### src/rtl/freq_seg_display.sv
`default_nettype none
// ============================================================================
//  Module      : freq_seg_display
//  Description : Snapshots the six BCD digits produced by the frequency
//                measurement stage once per 0.5 Hz gate period and scans
//                them onto an 8-digit seven-segment display. The display
//                uses leading-zero blanking, shows an invalid-digit dash, and
//                keeps all anodes off for a short guard interval at the start
//                of every digit slot to prevent ghosting.
//  Revision    : 1.0 - initial release
// ============================================================================
module freq_seg_display #(
  parameter int SCAN_DIV = 100000,  // clk100 cycles per digit slot
  parameter int GUARD    = 16       // all-anodes-off cycles at slot start
) (
  input  logic       clk100,
  input  logic       rst,
  input  logic       clk05Hz,
  input  logic [3:0] fre_num_u,
  input  logic [3:0] fre_num_d,
  input  logic [3:0] fre_num_h,
  input  logic [3:0] fre_num_t,
  input  logic [3:0] fre_num_m,
  input  logic [3:0] fre_num_l,
  output logic [7:0] an,
  output logic [7:0] seg,
  output logic       snap
);

  localparam int              c_CW       = (SCAN_DIV > 2) ? $clog2(SCAN_DIV) : 1;
  localparam logic [c_CW-1:0] c_CNT_MAX  = c_CW'(SCAN_DIV - 1);
  localparam logic [c_CW-1:0] c_GUARD    = c_CW'(GUARD);
  localparam logic [7:0]      c_SEG_F    = 8'h71;
  localparam logic [7:0]      c_SEG_DASH = 8'h40;
  localparam logic [7:0]      c_SEG_OFF  = 8'h00;

  logic            r_c1;
  logic            r_c2;
  logic            w_rise;
  logic [3:0]      r_shadow [6];
  logic [c_CW-1:0] r_cnt;
  logic [2:0]      r_idx;
  logic [5:0]      w_blank;
  logic [7:0]      w_seg_next;
  logic [7:0]      w_an_next;

  // Segment pattern for one BCD value; anything above 9 is shown as a dash.
  function automatic logic [7:0] f_decode(input logic [3:0] v);
    logic [7:0] s;
    case (v)
      4'd0:    s = 8'h3F;
      4'd1:    s = 8'h06;
      4'd2:    s = 8'h5B;
      4'd3:    s = 8'h4F;
      4'd4:    s = 8'h66;
      4'd5:    s = 8'h6D;
      4'd6:    s = 8'h7D;
      4'd7:    s = 8'h07;
      4'd8:    s = 8'h7F;
      4'd9:    s = 8'h6F;
      default: s = c_SEG_DASH;
    endcase
    return s;
  endfunction

  assign w_rise = r_c1 & ~r_c2;

  // Two-flop synchroniser on the gate clock; its delayed copy gives the rise.
  always_ff @(posedge clk100) begin
    if (rst) begin
      r_c1 <= 1'b0;
      r_c2 <= 1'b0;
    end else begin
      r_c1 <= clk05Hz;
      r_c2 <= r_c1;
    end
  end

  // Capture a fresh digit set on each gate rise and flag it with snap.
  always_ff @(posedge clk100) begin
    if (rst) begin
      for (int k = 0; k < 6; k++) r_shadow[k] <= 4'd0;
      snap <= 1'b0;
    end else begin
      snap <= w_rise;
      if (w_rise) begin
        r_shadow[0] <= fre_num_u;
        r_shadow[1] <= fre_num_d;
        r_shadow[2] <= fre_num_h;
        r_shadow[3] <= fre_num_t;
        r_shadow[4] <= fre_num_m;
        r_shadow[5] <= fre_num_l;
      end
    end
  end

  // Slot timer: after SCAN_DIV cycles move on to the next digit position.
  always_ff @(posedge clk100) begin
    if (rst) begin
      r_cnt <= '0;
      r_idx <= 3'd0;
    end else if (r_cnt == c_CNT_MAX) begin
      r_cnt <= '0;
      r_idx <= r_idx + 3'd1;
    end else begin
      r_cnt <= r_cnt + 1'b1;
    end
  end

  // Leading-zero blanking: a digit is blank when it and every more
  // significant digit are zero. Units are never blanked.
  always_comb begin
    logic v_all_zero;
    v_all_zero = 1'b1;
    w_blank    = 6'b000000;
    for (int k = 5; k >= 1; k--) begin
      v_all_zero = v_all_zero & (r_shadow[k] == 4'd0);
      w_blank[k] = v_all_zero;
    end
  end

  // Pick the pattern for the current slot: six digits, a blank and an 'F'.
  always_comb begin
    w_seg_next = c_SEG_OFF;
    case (r_idx)
      3'd0:    w_seg_next = f_decode(r_shadow[0]);
      3'd1:    w_seg_next = w_blank[1] ? c_SEG_OFF : f_decode(r_shadow[1]);
      3'd2:    w_seg_next = w_blank[2] ? c_SEG_OFF : f_decode(r_shadow[2]);
      3'd3:    w_seg_next = w_blank[3] ? c_SEG_OFF : f_decode(r_shadow[3]);
      3'd4:    w_seg_next = w_blank[4] ? c_SEG_OFF : f_decode(r_shadow[4]);
      3'd5:    w_seg_next = w_blank[5] ? c_SEG_OFF : f_decode(r_shadow[5]);
      3'd6:    w_seg_next = c_SEG_OFF;
      default: w_seg_next = c_SEG_F;
    endcase
  end

  // Anodes stay dark for the guard interval so the previous pattern fades.
  assign w_an_next = (r_cnt < c_GUARD) ? 8'h00 : (8'h01 << r_idx);

  // Registered display outputs, one cycle behind the slot timer.
  always_ff @(posedge clk100) begin
    if (rst) begin
      an  <= 8'h00;
      seg <= 8'h00;
    end else begin
      an  <= w_an_next;
      seg <= w_seg_next;
    end
  end

endmodule
`default_nettype wire
### config.mk
export PLATFORM = asap7
export DESIGN_NAME = freq_seg_display
export DESIGN_NICKNAME = d
export VERILOG_FILES = /design/src/rtl/freq_seg_display.sv
export SDC_FILE = /design/constraint.sdc
export NUM_CORES = 1
export LEC_CHECK = 0
export ABC_AREA = 1
export BUFFER_PORTS_ARGS = -buffer_cell BUFx2_ASAP7_75t_R
export CAP_MARGIN = 20
export CELL_PAD_IN_SITES_DETAIL_PLACEMENT = 2
export CELL_PAD_IN_SITES_GLOBAL_PLACEMENT = 2
export CORE_MARGIN = 1.5
export CORE_UTILIZATION = 38
export CORNER = BC
export CTS_CLUSTER_SIZE = 8
export DETAILED_ROUTE_END_ITERATION = 10
export GPL_ROUTABILITY_DRIVEN = 0
export PLACE_DENSITY_LB_ADDON = 0.1
export SLEW_MARGIN = 5
export SYNTH_ARGS = -nofsm -noshare
export SYNTH_HDL_FRONTEND = slang
export SYNTH_SLANG_ARGS = --single-unit
### constraint.sdc
# times in ps, capacitances in fF
create_clock -name clk100 -period 224 [get_ports clk100]
set_input_delay 11.2 -clock clk100 [delete_from_list [all_inputs] [get_ports clk100]]
set_output_delay 11.2 -clock clk100 [all_outputs]
set_load 0.5 [all_outputs]
==> results of run 1 <==
==> timing repair <==
action	CTS	global route
hold endpoints to repair	31	0
resized for setup	0	0
hold buffers	58	0
==> layout make-up <==
class                           count  area [um2]  share of cell area [%]
Inverter                           81        3.67                    5.64
Tie cell                            1      0.0437                  0.0671
Clock inverter                      1       0.102                   0.157
Timing Repair Buffer              102        7.46                    11.5
Clock buffer                       15        1.84                    2.82
Tap cell                           86        2.51                    3.85
Multi-Input combinational cell    289        31.4                    48.3
Sequential cell                    62        18.1                    27.8
==> report_power, final <==
group          switching [mW]  total (mW)  internal [mW]
clock                   0.161       0.367          0.206
sequential             0.0174       0.451          0.434
combinational          0.0894       0.178         0.0887
==> metal layers <==
layer  share of wire [%]  up-vias  global-route usage (%)
M1                     -     1678                       -
M2                    44     2215                    15.7
M3                    49      109                    13.8
M4                   4.4       30                    1.93
M5                   2.5        0                    2.24
M6                     0        0                       0
M7                     0        -                       0
==> placed cells by master (no fill, tap or decap), types with 2 or more instances in the layout <==
cell type  Yosys  final
BUFx3          1      2
OR3x1          3      3
INVx2          5      5
OA211x2        3      3
AND2x2        16     16
NAND2x2        7      7
AO32x1        24     24
INVx1         75     75
NAND3x1       10     10
NAND2x1       43     43
AND3x1        12     12
NOR2x2         4      4
AO21x1        20     20
BUFx2         10    103
OAI21x1       24     24
AOI21x1       24     24
INVx5          1      2
OA21x2        17     17
AND3x2         8      8
NAND3x2        2      2
BUFx12         0      3
XNOR2x2        3      3
DFFHQNx1      62     62
NOR2x1        42     42
NOR3x1         7      7
OR4x1          3      3
XOR2x2         5      5
OA22x2         2      2
BUFx4          0      9
AOI211x1       4      4
OR5x1          2      2
==> how the worst max path moves through the flow <==
stage                     end
global placement       seg[5]
floorplan           r_cnt[14]
global route           seg[5]
finish                 seg[5]
detailed placement     seg[4]
CTS                    seg[5]
==> cell families (layout without fill, tap and decap cells) <==
logic type	count (synthesis)	after routing	share of synthesized area, %
and+or+nand+nor	162	162	30.8
AOI/OAI and AO/OA	119	119	24.6
buffers and inverters	95	199	9.00
DFF	62	62	33.2
xor gates and xnor gates	8	8	2.36
other	1	1	0.0803
==> metrics by stage <==
step | cells | power, mW | area (um2)
floorplan | 447 | 0.595 | 54.5
global placement | 563 | 0.621 | 59.0
detailed placement | 563 | 0.623 | 59.0
CTS | 637 | 1.00 | 65.1
global route | 637 | 1.03 | 65.1
finish | 637 | 0.997 | 65.1
==> state kept, by name (all words and copies together) (netlist names) <==
| signal | count |
|---|---|
| seg | 7 |
| r_shadow | 24 |
| r_c1 | 1 |
| an | 8 |
| snap | 1 |
| r_c2 | 1 |
| r_idx | 3 |
| r_cnt | 17 |
==> critical path: cells and delay by family (launching register included) <==
| kind | cells | cell delay [ps] |
|---|---|---|
| buffers and inverters | 1 | 15 |
| AND/OR/NAND/NOR | 5 | 90 |
| AO/OA/AOI/OAI | 2 | 22 |
| flip-flops | 1 | 65 |
==> results.cfg, run 1 <==
[status]
outcome = complete, no violations

[final_layout]
diodes = 0
nNetsFinal = 573
drive_above_1_share_pct = 35.0
nFillCells = 950
areaGrowthSynthToFinish_pct = 19.6
fin_util_pct = 47.0

[clocking]
postCtsSetupBuffers = 0
ctsRootBufferMaster = BUFx4
clock_latency_ps = 47
cts_max_level = 3
clkSinkCount = 62
cts_buffer_depth = 2
cts_tree = built
cts_buffers = 9
cts.clk_slew.worst_paths_ps = 16

[synth]
synth_ff_type = DFFHQNx1
seq_area_frac_synth_pct = 33.2
synth_top_area_share_pct = 33.2
netlist_top_cells_area = DFFHQNx1 33%, NAND2x1 6.9%, NOR2x1 6.7%
synth.avg_cell_area_um2 = 0.122
syn_nets = 474
syn-instance-count = 447
yosys.area.top_type = DFFHQNx1
yosysUniqueCellTypes = 36
synth-seq-cells = 62
synth_top_cells_by_count = 75 x INVx1, 62 x DFFHQNx1, 43 x NAND2x1, 42 x NOR2x1
async_reset_ff_share_pct = 0
synth.most_common_cell = INVx1
syn_area_um2 = 54.5
ys_warn_count = 1

[worst_setup_path]
worstPathCellList = NAND3x1 > NOR2x1 > INVx1 > OAI21x1 > NOR2x1 > NAND3x1 > NOR2x1 > AOI21x1
r2r_setup_slack_ps = 19
timing.rr.start = r_idx[0]
critPathSlowestCell = DFFHQNx1
crit_path_max_incr_delay_ps = 65
cp_common_cell = NOR2x1
timing.critical_path.from_type = flop
r2r_cells = 8
worst_setup_path_end_kind = flop
r2r_end = seg[5]
path_max_fanout = 8
cp.arrival_ps = 241
critPathKind = flop to flop
timing.critical_path.from = r_idx[0]
required_ps = 260

[min_path]
holdPathEnd = r_shadow[3][1]
hp-class = input pin to flop
min_path_cells = 4
hp-start = fre_num_t[1]

[pwr]
power_density_mw_per_mm2 = 15300
cellLeakagePower_nw = 40.3
ir_worst_vdd_mv = 5.21

[route]
wl_m3_um = 608
drt_pass1_iterations = 2
wirelength_m2_um = 542
drc_errors = 0
vias = 4032
vias_per_cell = 6.33
drtIter0Drc = 72
finalWirelength_um = 1240
antenna_left = 0
m4_length_um = 54
wl_per_cell_um = 1.94

[sta]
finalHoldViolCount = 0
finalCritPeriodShare_pct = 91.7
setup_tns_ps = 0
fin_skew_ps = 2.88
timing.hold.ws_ps = 2.30
drv_slew = 0
worstMarginPinSlew_ps = 128
relSlewSlack_pct = 60.0
setup_viol = 0
fin_ws_ps = 18.6
max_freq_mhz = 4870
finalCriticalPeriod_ps = 205
rsz0062_at_grt = false

[floorplan]
die_x_um = 15.0
num_rows = 43
io_pins = 44
die_h_um = 15.0
core_um2 = 139
start_util_pct = 39.3
die-area_um2 = 224

[global_route]
grt_pass1_wl_um = 2020
grt_usage_pct = 6.94
grt_max_degree = 27
first_global_vias = 4085
gr-total-overflow = 0

[placement]
dp_hpwl_um = 920
place_ws_ps = 20.3
port_buffers = 42

[flow_run]
cap_violations = 0
Note: power is estimated with default switching activity, not from simulation.
==> run 2: changes to the inputs <==
- RECOVER_POWER: not set -> 100
==> run 2 against run 1 <==
- via count about the same
- register-to-register slack about the same
- critical path depth did not move
- largest cell class unchanged
- largest power group unchanged
- highest routed layer unchanged
==> results.cfg, run 2 (synthesis gave the netlist of run 1 again) <==
[floorplan]
die_h_um = 15.0
start_util_pct = 39.3
die-area_um2 = 224
io_pins = 44
core_um2 = 139
num_rows = 43
die_x_um = 15.0

[clocking]
cts_max_level = 3
clock_latency_ps = 47
cts_buffer_depth = 2
cts_tree = built
cts_buffers = 9
cts.clk_slew.worst_paths_ps = 16
clkSinkCount = 62
ctsRootBufferMaster = BUFx4

[worst_setup_path]
timing.critical_path.from = r_cnt[10]
r2r_end = r_cnt[7]
timing.rr.start = r_cnt[10]
cp.arrival_ps = 245
r2r_setup_slack_ps = 18
r2r_cells = 8
crit_end = r_cnt[7]
worst_setup_path_end_kind = flop
timing.critical_path.from_type = flop
path_max_fanout = 8
critPathKind = flop to flop
required_ps = 263

[pwr]
p_int_uw = 729
ir_worst_vdd_mv = 5.21
power.switching_uw = 268
pwr-share-clk_pct = 36.8
finalPower_uw = 997
p_comb_share_pct = 17.9
swShare_pct = 26.9
cellLeakagePower_nw = 40.2
sequentialPowerShare_pct = 45.3
power_density_mw_per_mm2 = 15300

[route]
antenna_left = 0
finalWirelength_um = 1240
vias = 4030
drt_pass1_iterations = 2
wl_m3_um = 608
wirelength_m2_um = 542
m4_length_um = 54
drc_errors = 0
vias_per_cell = 6.33
drtIter0Drc = 72
wl_per_cell_um = 1.94

[status]
outcome = complete, no violations

[final_layout]
nNetsFinal = 573
drive_above_1_share_pct = 34.5
largest_reg_flops = 24
fin_util_pct = 47.0
areaGrowthSynthToFinish_pct = 19.5
final_cell_mix = 103 x BUFx2, 77 x INVx1, 62 x DFFHQNx1, 43 x NAND2x1, 42 x NOR2x1
diodes = 0
regMostFlops = r_shadow
largest_registers = r_shadow: 24 flops, r_cnt: 17 flops, an: 8 flops
final_common_cell = BUFx2

[global_route]
first_global_vias = 4085
gr-total-overflow = 0
grt_max_degree = 27
grt_pass1_wl_um = 2020
grt_usage_pct = 6.94

[sta]
worstMarginPinSlew_ps = 128
rsz0062_at_grt = false
finalCriticalPeriod_ps = 206
max_freq_mhz = 4860
fin_skew_ps = 2.88
finalHoldViolCount = 0
relSlewSlack_pct = 60.0
drv_slew = 0
setup_viol = 0
finalCritPeriodShare_pct = 91.8
setup_tns_ps = 0

[min_path]
hp-start = fre_num_t[1]
hp-class = input pin to flop

[placement]
port_buffers = 42
dp_hpwl_um = 920

[flow_run]
cap_violations = 0
## run 2: changes by cell type in the layout (fill, tap and decap cells not counted)
cell | previous run | this run
INVx1 | 75 | 77
INVx2 | 5 | 3
OR4x1 | 3 | 4
OR4x2 | 1 | 0
## run 2: repair_timing
| action | 4_1_cts | 5_1_grt |
|---|---|---|
| endpoints found under the hold margin | 31 | 0 |
| resized for setup | 0 | 0 |
| hold buffers | 58 | 0 |
| setup buffers | 0 | 0 |
## run 2: power by group through the flow
| stage | sequential (mW) | combinational, mW | clock, mW |
|---|---|---|---|
| 2_1_floorplan | 0.462 | 0.133 | 0 |
| 3_3_place_gp | 0.466 | 0.156 | 0 |
| 3_5_place_dp | 0.466 | 0.157 | 0 |
| 4_1_cts | 0.452 | 0.179 | 0.370 |
| 5_1_grt | 0.452 | 0.188 | 0.385 |
| 6_report | 0.451 | 0.178 | 0.367 |
## run 2: routing by layer
layer  share of wire [%]  track usage, %  up-vias
M1                     -               -     1678
M4                   4.4            1.93       30
M7                     0               0        -
M5                   2.5            2.24        0
M3                    49            13.8      109
M2                    44            15.7     2213
M6                     0               0        0
## run 2: worst min-delay path by stage
stage | slack [ps] | endpoint | depth (start not counted)
finish | 2 | r_shadow[3][1] | 4
global route | 0.04 | r_shadow[3][0] | 4
CTS | 0.6 | r_shadow[0][2] | 4
detailed placement | 26 | r_c1 | 2
global placement | 26 | r_c1 | 2
floorplan | 13 | r_c1 | 1
## run 2: worst max-delay path, cell delays in order (launching register included)
cell	delay (ps)
DFFHQNx1	48
INVx1	17
NAND2x1	13
NOR2x1	11
NAND2x1	11
OR4x1	30
NAND2x2	28
INVx5	15
AND3x2	23
## run 2: area by class of cell
class	instances	area [um2]
Fill cell	949	73.5
Multi-Input combinational cell	289	31.4
Sequential cell	62	18.1
Timing Repair Buffer	102	7.46
Inverter	81	3.65
Tap cell	86	2.51
Clock buffer	15	1.84
Clock inverter	1	0.102
Tie cell	1	0.0437
## run 2: through the flow
step                      area [um2]  setup WS (ps)  cells  hold WS, ps
after floorplan                 54.5           35.9    447         13.4
after global placement          59.0           23.3    563         26.0
after detailed placement        59.0           20.3    563         25.9
after CTS                       65.1           19.5    637        0.582
after global routing            65.1           8.11    637       0.0370
final                           65.1           18.3    637         2.30
